### src/rtl/aes_round_ctrl.sv
// AES-128 round sequencer: whitening, ten trigger/busy handshakes with a round block, ciphertext out.
// aes_round_blk is a multi-cycle AES round engine that speaks the blk_* handshake.

module aes_round_ctrl #(
    parameter int WIDTH   = 128,
    parameter int ROUNDS  = 10,
    parameter int TIMEOUT = 255
) (
    input  logic             clk,
    input  logic             reset,
    input  logic             start,
    input  logic [WIDTH-1:0] data_in,
    input  logic [WIDTH-1:0] key_in,
    output logic             ready,
    output logic [WIDTH-1:0] data_out,
    output logic             data_valid,
    output logic             error,
    output logic             blk_sample_trig,
    output logic             blk_first_round,
    output logic             blk_end_round,
    output logic [3:0]       blk_count,
    output logic [WIDTH-1:0] blk_data,
    output logic [WIDTH-1:0] blk_key,
    input  logic [WIDTH-1:0] blk_data_out,
    input  logic             blk_busy
);

    typedef enum logic [2:0] {
        IDLE,
        LAUNCH,
        WAIT_BUSY,
        WAIT_DONE,
        DONE
    } state_t;

    localparam logic [3:0] LAST_ROUND = 4'(ROUNDS);
    localparam logic [7:0] TMO_LAST   = 8'(TIMEOUT - 1);

    state_t           state_q, state_d;
    logic [7:0]       tmo_q, tmo_d;
    logic             ready_q, ready_d;
    logic [WIDTH-1:0] data_out_q, data_out_d;
    logic             data_valid_q, data_valid_d;
    logic             error_q, error_d;
    logic             trig_q, trig_d;
    logic             first_q, first_d;
    logic             end_q, end_d;
    logic [3:0]       count_q, count_d;
    logic [WIDTH-1:0] blk_data_q, blk_data_d;
    logic [WIDTH-1:0] blk_key_q, blk_key_d;
    logic             abort;

    always_comb begin
        state_d      = state_q;
        data_out_d   = data_out_q;
        data_valid_d = 1'b0;
        error_d      = error_q;
        first_d      = first_q;
        end_d        = end_q;
        count_d      = count_q;
        blk_data_d   = blk_data_q;
        blk_key_d    = blk_key_q;
        abort        = 1'b0;

        case (state_q)
            IDLE: begin
                if (start) begin
                    blk_data_d = data_in ^ key_in;
                    blk_key_d  = key_in;
                    count_d    = 4'd1;
                    first_d    = 1'b1;
                    end_d      = 1'b0;
                    state_d    = LAUNCH;
                end
            end
            LAUNCH: begin
                state_d = WAIT_BUSY;
            end
            WAIT_BUSY: begin
                if (blk_busy) begin
                    state_d = WAIT_DONE;
                end else if (tmo_q == TMO_LAST) begin
                    abort = 1'b1;
                end
            end
            WAIT_DONE: begin
                if (!blk_busy) begin
                    if (count_q < LAST_ROUND) begin
                        blk_data_d = blk_data_out;
                        count_d    = count_q + 4'd1;
                        first_d    = 1'b0;
                        end_d      = ((count_q + 4'd1) == LAST_ROUND);
                        state_d    = LAUNCH;
                    end else begin
                        data_out_d   = blk_data_out;
                        data_valid_d = 1'b1;
                        state_d      = DONE;
                    end
                end else if (tmo_q == TMO_LAST) begin
                    abort = 1'b1;
                end
            end
            DONE: begin
                first_d = 1'b0;
                end_d   = 1'b0;
                count_d = 4'd0;
                state_d = IDLE;
            end
            default: begin
                state_d = IDLE;
            end
        endcase

        // A stalled handshake abandons the transaction without touching data_out.
        if (abort) begin
            error_d = 1'b1;
            first_d = 1'b0;
            end_d   = 1'b0;
            count_d = 4'd0;
            state_d = IDLE;
        end

        if (state_d != state_q) begin
            tmo_d = 8'd0;
        end else if (state_q == WAIT_BUSY || state_q == WAIT_DONE) begin
            tmo_d = tmo_q + 8'd1;
        end else begin
            tmo_d = tmo_q;
        end

        ready_d = (state_d == IDLE);
        trig_d  = (state_d == LAUNCH);
    end

    always_ff @(posedge clk) begin
        if (reset) begin
            state_q      <= IDLE;
            tmo_q        <= 8'd0;
            ready_q      <= 1'b1;
            data_out_q   <= '0;
            data_valid_q <= 1'b0;
            error_q      <= 1'b0;
            trig_q       <= 1'b0;
            first_q      <= 1'b0;
            end_q        <= 1'b0;
            count_q      <= 4'd0;
            blk_data_q   <= '0;
            blk_key_q    <= '0;
        end else begin
            state_q      <= state_d;
            tmo_q        <= tmo_d;
            ready_q      <= ready_d;
            data_out_q   <= data_out_d;
            data_valid_q <= data_valid_d;
            error_q      <= error_d;
            trig_q       <= trig_d;
            first_q      <= first_d;
            end_q        <= end_d;
            count_q      <= count_d;
            blk_data_q   <= blk_data_d;
            blk_key_q    <= blk_key_d;
        end
    end

    assign ready           = ready_q;
    assign data_out        = data_out_q;
    assign data_valid      = data_valid_q;
    assign error           = error_q;
    assign blk_sample_trig = trig_q;
    assign blk_first_round = first_q;
    assign blk_end_round   = end_q;
    assign blk_count       = count_q;
    assign blk_data        = blk_data_q;
    assign blk_key         = blk_key_q;

endmodule


### config.mk
export PLATFORM = ihp-sg13g2
export DESIGN_NAME = aes_round_ctrl
export DESIGN_NICKNAME = d
export VERILOG_FILES = /design/src/rtl/aes_round_ctrl.sv
export SDC_FILE = /design/constraint.sdc
export NUM_CORES = 1
export LEC_CHECK = 0
export ABC_AREA = 1
export BUFFER_PORTS_ARGS = -buffer_cell sg13g2_buf_4
export CORE_UTILIZATION = 52
export CTS_CLUSTER_DIAMETER = 60
export CTS_CLUSTER_SIZE = 8
export DETAILED_ROUTE_END_ITERATION = 10
export PLACE_DENSITY = 0.89
export SETUP_SLACK_MARGIN = 0.02
export SLEW_MARGIN = 25
export SYNTH_ARGS = -nofsm -noshare
export SYNTH_HDL_FRONTEND = slang
export SYNTH_SLANG_ARGS = --single-unit
### constraint.sdc
create_clock -name clk -period 1.6 [get_ports clk]
set_input_delay 0.4 -clock clk [delete_from_list [all_inputs] [get_ports clk]]
set_output_delay 0.4 -clock clk [all_outputs]
set_load 0.05 [all_outputs]
==> results by group, run 1 <==
Min path
  • Worst Hold Depth: 3
  • Worst min path class: in2reg

Finish
  • Final instance area: 0.05563 mm²
  • Multi-input gate area: 0.01446 mm²
  • Post-layout nets: 3964
  • Final Core Density: 0.7603
  • Share of layout cells above drive strength 1: 0.3933
  • # fillers: 2819
  • Inserted Diodes: 0
  • Layout area overhead: 43.62%
  • Reg area: 0.01984 mm²

STA
  • Clk_skew: 0.009923 ns
  • Final Setup Violations: 0
  • Clock period minus worst slack: 1.548 ns
  • RSZ-0062 raised after global routing: yes
  • Final hold vios: 0
  • Fin crit share: 0.9673
  • Fmax: 0.6461 GHz
  • Slew headroom: 0.8624
  • Final Max Slew Viols: 0
  • Slew @ Worst Pin: 0.3450 ns
  • Max-fanout violation count: 0

Flow run
  • Max cap viols: 0

Synth
  • Synthesized area: 0.03874 mm²
  • Avg Cell Area, Syn: 17.50 µm²
  • Largest area contributor in the netlist: dfrbpq_1
  • Seq cells post-synth: 405
  • Post-synthesis sequential area ratio: 0.5122
  • Leading cell types by count after synthesis: 405 x dfrbpq_1, 308 x o21ai_1, 268 x inv_1
  • Mapped Cells: 2214
  • Distinct cells, synth: 29
  • Top cells by area, synth: dfrbpq_1 51%, o21ai_1 7.2%, nor3_2 5.2%
  • Synth top area share: 0.5122
  • Yosys warns: 1
  • Count leader, synth: dfrbpq_1
  • Top_reg_cell synth: dfrbpq_1

Clocking
  • Worst-skew pair later-pin latency: 0.35 ns
  • Clk root buf: buf_8
  • Register clock-pin slew on the reported worst setup and hold paths: 0.03 ns
  • Max H-tree Level: 3
  • TritonCTS clock tree: done
  • CTS buffer count: 64
  • Clk buf depth: 3
  • Sinks on Clock Net: 405

Route
  • Routed wire length: 118600 µm
  • Via count: 20.35k
  • Iteration-0 DRC Markers: 1624
  • Drt via density: 5.669
  • # DRC: 0
  • WL/cell: 33.04 µm
  • DR pass1 iterations: 5
  • DRT antenna net count: 0

Floorplan
  • Die area: 0.09482 mm²
  • IO Count: 782
  • Height of the die: 307.9 µm
  • Row count: 71
  • Die width: 307.9 µm
  • Initial Utilization: 0.5294
  • Core Region: 0.07317 mm²
  • N_taps: 0

Worst setup path
  • WS Path Type: reg2reg
  • Crit path max fanout: 8
  • Critical Path AT: 1.76 ns
  • Setup crit start kind: flip-flop
  • R2R cell count: 11
  • WP data required: 1.81 ns
  • Worst Setup End Kind: flip-flop

Global route
  • Grt ovf: 0
  • Largest net degree at the start of global routing: 9
  • Tot GR Track Use: 0.1567
  • Vias in the first global route: 20.00k
  • First-pass GRT wire length: 166300 µm
  • Initial antenna violation count: 0

Power
  • Peak supply drop: 17.61 mV
  • Pwr/cell area: 554.7 mW/mm²
  • Power Total: 30.86 mW
  • Leak: 1654 nW

Placement
  • Routability cong.: 0.6558
  • Area post-placement: 0.05262 mm²
  • Port Buffers: 781
  • HPWL Detailed: 98170 µm

Outcome
  • Status: finished, final reports clean
[layout make-up]
type	count	share of cell area
Multi-Input combinational cell	1380	0.2600
Tie cell	405	0.05283
Inverter	272	0.02704
Clock buffer	68	0.05114
Sequential cell	405	0.3566
Clock inverter	12	0.001533
Timing Repair Buffer	1048	0.2508
[worst max-delay path, cell delays in order, from the launching register on]
cell and delay [ns]:
dfrbpq_1 0.21, inv_4 0.05, nand2_2 0.05, nor2_2 0.17
buf_1 0.14, buf_8 0.10, buf_1 0.15, buf_1 0.17
nand2_1 0.07, o21ai_1 0.11, nor2_2 0.09, nor3_2 0.09
[per-stage QoR]
step                      hold WS, ns  TNS, ns  worst slack, ns  cells
after floorplan                0.3172        0           0.3265   2618
after global placement         0.2890        0          0.08324   3504
after detailed placement       0.2903  -0.2042         -0.04873   3507
after CTS                      0.1705        0          0.03951   3587
after global routing           0.1549  -0.2375         -0.07476   3590
final                          0.2163        0          0.05231   3590
[final timing paths]
path / from / endpoint / slack (ns)
setup / recovery: state_q[2]$_SDFF_PP0_ / blk_data[7]$_SDFFE_PP0P_ / 0.05
setup reg to reg: state_q[2]$_SDFF_PP0_ / blk_data[7]$_SDFFE_PP0P_ / 0.05
hold reg to reg: error$_SDFFE_PP0P_ / error$_SDFFE_PP0P_ / 0.30
hold / removal: blk_data_out[9] / data_out[9]$_SDFFE_PP0P_ / 0.22
[where the power goes]
part / internal, mW / switching, mW
combinational: 2.55 / 4.11
clock: 5.68 / 3.14
sequential: 14.9 / 0.453
[state kept, by name, indices dropped and copies added, names as in the netlist, 3 cells and up]
| name | cells |
|---|---|
| blk_data | 128 |
| blk_key | 128 |
| data_out | 128 |
| tmo_q | 8 |
| blk_count | 4 |
| state_q | 3 |
[cells by family (layout without fill, tap and decap cells)]
kind of cell              after synthesis  after routing  share of synthesized area
buffers and inverters                 428           1400                     0.1143
AOI/OAI and AO/OA                     527            527                     0.1235
other                                   1            405                  0.0001874
xor gates and xnor gates              134            134                    0.05021
DFF                                   405            405                     0.5122
and+or+nand+nor                       719            719                     0.1996
[layout by cell type, fill, tap and decap left out]
master,count
buf_4,799
dfrbpq_1,405
tiehi,405
o21ai_1,308
inv_1,274
a21oi_1,217
buf_1,162
nor2_2,155
xnor2_1,133
nor3_2,124
nor2_1,119
nand2_2,107
nand2_1,99
nor2b_2,62
buf_2,60
buf_16,57
buf_8,38
nor2b_1,23
nor3_1,16
nand3_1,6
inv_2,5
inv_4,4
nand2b_1,4
nand4_1,2
a22oi_1,2
xor2_1,1
or2_1,1
nand3b_1,1
inv_8,1
[what timing repair did]
| item | CTS | global route |
|---|---|---|
| setup buffers | 0 | 3 |
| endpoints found under the setup margin | 0 | 79 |
| hold buffers | 0 | 0 |
| resized for setup | 0 | 20 |
[routing by layer]
layer	routed length (µm)	global-route usage
Metal2	61710	0.4026
Metal3	48490	0.2297
Metal4	8389	0.01230
Metal5	34	0
Note: power is estimated with default switching activity, not from simulation.
==> run 2, diff against run 1 <==
Settings changed: ABC_AREA 1 to default, HOLD_SLACK_MARGIN from default to 0.06, PLACE_DENSITY 0.89 to 0.9.
==> results by group, run 2 <==
Synth
  • Count leader, synth: dfrbpq_1
  • Top cells by area, synth: dfrbpq_1 52%, o21ai_1 6.1%, mux2_1 6.1%
  • Post-synthesis xor/xnor area fraction: 0.05221 (+0.001992)
  • Mux share of post-synthesis cell area: 0.06097 (+0.06097)
  • Avg Cell Area, Syn: 18.21 µm² (+4.1%)
  • Compound-cell area share of the yosys netlist: 0.1372 (+0.01366)
  • Largest family of logic cells by synthesized area: compound AO/OA/AOI/OAI gates
  • Leading cell types by count after synthesis: 405 x dfrbpq_1, 288 x nand2_1, 258 x o21ai_1
  • Distinct cells, synth: 31 (+6.9%)
  • Synth top area share: 0.5209 (+0.008661)
  • Simple-gate share of the synthesized area: 0.1282 (-0.07141)
  • Yosys warns: 1 (unchanged)
  • Synthesized area: 0.03809 mm² (-1.7%)
  • Mapped Cells: 2092 (-5.5%)
  • Seq cells post-synth: 405 (unchanged)
  • Top_reg_cell synth: dfrbpq_1
  • Largest area contributor in the netlist: dfrbpq_1
  • Post-synthesis sequential area ratio: 0.5209 (+0.008661)

Route
  • # DRC: 0 (unchanged)
  • WL/cell: 33.09 µm (+0.14%)
  • Via count: 20.02k (-1.6%)
  • DRT antenna net count: 0 (unchanged)
  • Drt via density: 5.772 (+1.8%)
  • Routed wire length: 114800 µm (-3.2%)
  • DR pass1 iterations: 7 (+2)
  • Iteration-0 DRC Markers: 1499 (-7.7%)
  • Metal4 WL: 5735 µm (-32%)
  • WL Metal2: 57040 µm (-7.6%)
  • Metal3 routed WL: 51580 µm (+6.4%)

Clocking
  • Register clock-pin slew on the reported worst setup and hold paths: 0.03 ns (about the same)
  • TritonCTS clock tree: done
  • Max H-tree Level: 3 (unchanged)
  • CTS buffer count: 64 (unchanged)
  • Worst-skew pair later-pin latency: 0.35 ns (about the same)
  • Clk root buf: buf_8
  • Sinks on Clock Net: 405 (unchanged)
  • Clk buf depth: 3 (unchanged)

Floorplan
  • Height of the die: 305.7 µm (-0.74%)
  • Die width: 305.7 µm (-0.74%)
  • Core Region: 0.07253 mm² (-0.88%)
  • Row count: 71 (unchanged)
  • Initial Utilization: 0.5252 (-0.004180)
  • N_taps: 0 (unchanged)
  • IO Count: 782 (unchanged)
  • Die area: 0.09342 mm² (-1.5%)

Worst setup path
  • Worst Setup End Kind: flip-flop
  • Slowest CP cell: dfrbpq_1
  • Crit-path most repeated cell: buf_1
  • Crit path max fanout: 8 (unchanged)
  • WP buf/inv: 4 (-1)
  • WP data required: 1.82 ns (about the same)
  • WS Path Type: reg2reg
  • Critical Path AT: 1.72 ns (-0.04 ns)
  • Setup crit start kind: flip-flop
  • Slowest stage delay, CP: 0.22 ns (about the same)
  • Top Family by Delay on Critical Path: buffers and inverters
  • Crit path cell chain: buf_1 -> nor4_1 -> buf_4 -> buf_2 -> buf_1 -> nand2_1 -> a21oi_1

STA
  • Clk_skew: 0.008600 ns (-0.001323 ns)
  • Final Setup Violations: 0 (unchanged)
  • Final hold vios: 0 (unchanged)
  • Fmax: 0.6692 GHz (+3.6%)
  • Max-fanout violation count: 0 (unchanged)
  • Final Max Slew Viols: 0 (unchanged)
  • Slew @ Worst Pin: 0.2579 ns (-0.08707 ns)
  • RSZ-0062 raised after global routing: no
  • Fin crit share: 0.9340 (-0.03330)
  • Slew headroom: 0.8971 (+0.03473)
  • Final worst setup slack: 0.1056 ns (+0.05328 ns)
  • Setup TNS: 0 ns (unchanged)
  • Clock period minus worst slack: 1.494 ns (-0.05328 ns)

Power
  • Comb pwr share: 0.149 (-0.067)
  • Leak: 1653 nW (about the same)
  • Peak supply drop: 18.13 mV (+2.9%)
  • Clock share of power: 0.320 (+0.034)
  • Internal Power: 21.71 mW (-6.3%)
  • Pwr/cell area: 500.5 mW/mm² (-9.8%)
  • Switching part of the total: 0.2102 (-0.03941)
  • Flop pwr share: 0.530 (+0.032)
  • Sw Pwr: 5.777 mW (-25%)

Outcome
  • Status: finished, final reports clean

Global route
  • Vias in the first global route: 20.05k (+0.23%)
  • Largest net degree at the start of global routing: 9 (unchanged)
  • First-pass GRT wire length: 164400 µm (-1.2%)
  • Initial antenna violation count: 0 (unchanged)
  • Tot GR Track Use: 0.1545 (-0.002262)
  • Grt ovf: 0 (unchanged)

Finish
  • Final instance area: 0.05492 mm² (-1.3%)
  • # fillers: 2720 (-3.5%)
  • Share of layout cells above drive strength 1: 0.3208 (-0.07247)
  • Commonest non-fill, non-tap cell in the layout: buf_4
  • Layout area overhead: 44.18%
  • Post-layout nets: 3839 (-3.2%)
  • Inserted Diodes: 0 (unchanged)
  • Most frequent cells in the layout: 802 x buf_4, 405 x dfrbpq_1, 405 x tiehi

Min path
  • Worst min path class: in2reg

Placement
  • HPWL Detailed: 92340 µm (-5.9%)
  • Routability cong.: 0.6260 (-4.5%)
  • Port Buffers: 781 (unchanged)
  • Area post-placement: 0.05193 mm² (-1.3%)
  • Pre-CTS setup slack: 0.03363 ns (+0.08236 ns)

Flow run
  • Max cap viols: 0 (unchanged)
==> run 2: cell count changes after synthesis, sizes merged, moves of 128 or more <==
| cell | delta |
|---|---|
| mux2 | +128 |
| inv | -138 |
| nand3 | +131 |
| nand2 | +180 |
| xor2 | +130 |
| nor2 | -266 |
==> run 2: timing repair <==
| item | CTS | global route |
|---|---|---|
| setup endpoints to repair | 1 | 45 |
| pin swaps | 1 | 2 |
| hold buffers | 0 | 0 |
| resized for setup | 0 | 9 |
| setup buffers | 2 | 1 |
==> run 2: power groups by stage <==
stage / Clock (mW) / Combinational, mW / Sequential, mW
floorplan: 0 / 1.43 / 15.4
global placement: 0 / 3.89 / 14.7
detailed placement: 0 / 3.98 / 14.7
CTS: 8.81 / 4.03 / 14.6
global route: 9.19 / 4.32 / 14.6
finish: 8.81 / 4.10 / 14.6
==> run 2: worst paths after layout <==
check | cells after the start | slack [ns] | endpoint | start
min | 3 | 0.20 | data_out[43]$_SDFFE_PP0P_ | blk_data_out[43]
min reg2reg | 2 | 0.30 | data_out[98]$_SDFFE_PP0P_ | data_out[98]$_SDFFE_PP0P_
max reg2reg | 7 | 0.11 | blk_key[41]$_SDFFE_PP0P_ | state_q[2]$_SDFF_PP0_
max | 7 | 0.11 | blk_key[41]$_SDFFE_PP0P_ | state_q[2]$_SDFF_PP0_
==> run 2: cell type report <==
class                      instances  area (µm²)  share of cell area
sequential                       405       19840              0.3612
timing repair buffer            1072       14050              0.2558
clock inverter                    15       96.16            0.001751
inverter                         134       729.4             0.01328
tie                              405        2939             0.05352
clock buffer                      69        2847             0.05183
multi-input combinational       1369       14420              0.2626
==> run 2: cell families (layout without fill, tap and decap cells) <==
logic type	count (synthesis)	after routing
buffers and inverters	317	1290
DFF	405	405
and+or+nand+nor	572	572
AOI/OAI and AO/OA	532	532
xor gates and xnor gates	137	137
other	1	405
muxes	128	128
==> run 2: through the flow <==
step / hold slack [ns] / power (mW) / cells / util
floorplan: 0.2995 / 16.87 / 2496 / -
global placement: 0.2871 / 18.55 / 3382 / 0.7160
detailed placement: 0.2921 / 18.66 / 3382 / 0.7160
CTS: 0.1701 / 27.42 / 3468 / 0.7568
global route: 0.1562 / 28.11 / 3469 / 0.7573
finish: 0.2021 / 27.49 / 3469 / 0.7573
==> run 2: tightest hold or removal path, cell delays in order <==
cell,delay [ns]
buf_4,0.06
nand2_2,0.03
o21ai_1,0.04
==> run 2: layer usage <==
metal | up-vias | GRT usage | share of wire
Metal2 | 9443 | 0.3787 | 0.50
Metal3 | 915 | 0.2447 | 0.45
Metal5 | - | 0.0008443 | 0.0038
Metal1 | 9623 | - | -
Metal4 | 41 | 0.007008 | 0.050
==> run 3, diff against run 2 <==
--- a/config.mk
+++ b/config.mk
@@ -14,2 +14,3 @@
 export PLACE_DENSITY = 0.9
+export REMOVE_ABC_BUFFERS = 1
 export SETUP_SLACK_MARGIN = 0.02
--- a/constraint.sdc
+++ b/constraint.sdc
@@ -3,2 +3,2 @@
 set_output_delay 0.4 -clock clk [all_outputs]
-set_load 0.05 [all_outputs]
+set_load 0.02 [all_outputs]
==> results by group, run 3 (synthesis gave the netlist of run 2 again) <==
Outcome
  • Status: finished, final reports clean

Finish
  • # fillers: 2697 (-0.85%)
  • Post-layout nets: 3838 (-0.026%)
  • Final instance area: 0.05482 mm² (-0.19%)
  • Reg area: 0.01984 mm² (unchanged)
  • Multi-input gate area: 0.01442 mm² (about the same)
  • Post-Layout Cell Count: 3460 (-0.26%)
  • Most frequent cells in the layout: 801 x buf_4, 405 x dfrbpq_1, 405 x tiehi
  • Layout area overhead: 43.91%
  • Inserted Diodes: 0 (unchanged)
  • Share of layout cells above drive strength 1: 0.3234 (+0.002569)
  • Commonest non-fill, non-tap cell in the layout: buf_4

Floorplan
  • Die width: 305.7 µm (unchanged)
  • Height of the die: 305.7 µm (unchanged)
  • Die area: 0.09342 mm² (unchanged)
  • IO Count: 782 (unchanged)
  • Row count: 71 (unchanged)
  • Initial Utilization: 0.5252 (unchanged)
  • N_taps: 0 (unchanged)
  • Core Region: 0.07253 mm² (unchanged)

STA
  • Fmax: 0.6601 GHz (-1.4%)
  • Final Max Slew Viols: 0 (unchanged)
  • Slew @ Worst Pin: 0.2510 ns (-0.006931 ns)
  • Final worst setup slack: 0.08507 ns (-0.02052 ns)
  • Max-fanout violation count: 0 (unchanged)
  • Final hold vios: 0 (unchanged)
  • Worst Hold Slack: 0.2082 ns (+0.006045 ns)
  • Final Setup Violations: 0 (unchanged)
  • Clk_skew: 0.01066 ns (+0.002064 ns)
  • Fin crit share: 0.9468 (+0.01282)
  • Slew headroom: 0.8999 (+0.002765)
  • RSZ-0062 raised after global routing: no
  • Clock period minus worst slack: 1.515 ns (+0.02052 ns)

Clocking
  • Cts hold-fix bufs: 0 (unchanged)
  • Max H-tree Level: 3 (unchanged)
  • Worst-skew pair later-pin latency: 0.35 ns (about the same)
  • CTS buffer count: 62 (-3.1%)
  • Clk root buf: buf_8
  • Register clock-pin slew on the reported worst setup and hold paths: 0.03 ns (about the same)
  • Sinks on Clock Net: 405 (unchanged)
  • Clk buf depth: 3 (unchanged)
  • TritonCTS clock tree: done

Worst setup path
  • Critical Path AT: 1.73 ns (about the same)
  • Crit path max fanout: 8 (unchanged)
  • Worst Setup End Kind: flip-flop
  • Reg2reg end: blk_data[20]$_SDFFE_PP0P_
  • Setup crit start kind: flip-flop
  • Crit path launch: state_q[1]$_SDFF_PP0_
  • WP data required: 1.81 ns (about the same)
  • R2R cell count: 7 (unchanged)
  • WS Path Type: reg2reg
  • R2R Setup Slk: 0.09 ns (-0.02 ns)
  • Reg2reg start: state_q[1]$_SDFF_PP0_

Route
  • DRT antenna net count: 0 (unchanged)
  • Iteration-0 DRC Markers: 1632 (+8.9%)
  • Metal4 WL: 6792 µm (+18%)
  • Routed wire length: 115100 µm (+0.28%)
  • WL/cell: 33.27 µm (+0.54%)
  • # DRC: 0 (unchanged)
  • Drt via density: 5.823 (+0.90%)
  • Via count: 20.15k (+0.63%)
  • Metal3 routed WL: 50610 µm (-1.9%)
  • DR pass1 iterations: 5 (-2)
  • Max Used Layer: Metal5
  • WL Metal2: 57650 µm (+1.1%)

Global route
  • Largest net degree at the start of global routing: 9 (unchanged)
  • Tot GR Track Use: 0.1549 (+0.0003843)
  • Initial antenna violation count: 0 (unchanged)
  • First-pass GRT wire length: 165400 µm (+0.60%)
  • Vias in the first global route: 20.16k (+0.55%)
  • Grt ovf: 0 (unchanged)

Min path
  • Worst Hold Depth: 3 (unchanged)
  • Worst min path class: in2reg
  • Worst Hold Launch: blk_data_out[27]
  • Hold Path End: data_out[27]$_SDFFE_PP0P_

Placement
  • Area post-placement: 0.05194 mm² (about the same)
  • DP Cell Count: 3383 (+0.030%)
  • Port Buffers: 781 (unchanged)
  • Routability cong.: 0.6232 (-0.45%)
  • HPWL Detailed: 92870 µm (+0.57%)
  • Pre-CTS setup slack: 0.1108 ns (+0.07717 ns)

Power
  • Pwr/cell area: 489.0 mW/mm² (-2.3%)
  • Leak: 1665 nW (+0.72%)
  • Peak supply drop: 10.76 mV (-41%)

Flow run
  • Max cap viols: 0 (unchanged)
run 3: cell types whose count changed in the layout (fill, tap and decap cells not counted):
cell     before  now
buf_2        39   53
buf_1       208  198
inv_1       143  137
buf_8        36   32
inv_2         5    3
buf_4       802  801
nor2b_1       3    4
nor2b_2       1    0
run 3: worst max-delay path: stages, from the launching register on:
cell      delay [ns]
dfrbpq_1        0.26
nor2b_1         0.21
and4_1          0.26
buf_8           0.11
buf_1           0.18
buf_1           0.15
o21ai_1         0.10
a21oi_1         0.12
run 3: area by class of cell:
cell class | instances | area share
multi-input cells | 1369 | 0.2630
repair buffers | 1073 | 0.2561
clock buffers | 67 | 0.05107
tie cells | 405 | 0.05362
flip-flops and latches | 405 | 0.3619
inverters | 134 | 0.01331
clock inverters | 7 | 0.0008937
run 3: per-stage QoR:
step / power (mW) / setup TNS [ns] / utilization
floorplan: 16.48 / -3768.20 / -
global placement: 18.00 / 0 / 0.7160
detailed placement: 18.11 / 0 / 0.7161
CTS: 26.70 / 0 / 0.7554
global route: 27.37 / 0 / 0.7558
finish: 26.80 / 0 / 0.7558
run 3: power breakdown:
group | switching [mW] | internal [mW]
logic | 1.90 | 1.64
registers | 0.219 | 14.4
clock network | 3.10 | 5.57
total | 5.21 | 21.6
run 3: how the worst max path moves through the flow:
stage,end,slack [ns],depth (start not counted)
detailed placement,blk_data[111]$_SDFFE_PP0P_,0.11,9
global route,data_out[79]$_SDFFE_PP0P_,0.02,9
floorplan,blk_data[100]$_SDFFE_PP0P_,-9.82,4
global placement,blk_data[108]$_SDFFE_PP0P_,0.15,8
finish,blk_data[20]$_SDFFE_PP0P_,0.09,7
CTS,blk_data[20]$_SDFFE_PP0P_,0.1,8
run 3: layer usage:
metal   GRT usage  vias to the layer above
Metal1          -                     9608
Metal4   0.009647                       10
Metal2     0.3835                     9617
Metal5          0                        -
Metal3     0.2410                      914
run 3: what timing repair did:
item                                    in CTS  in global routing
resized for setup                            0                  0
endpoints found under the setup margin       0                 31
setup buffers                                0                  3
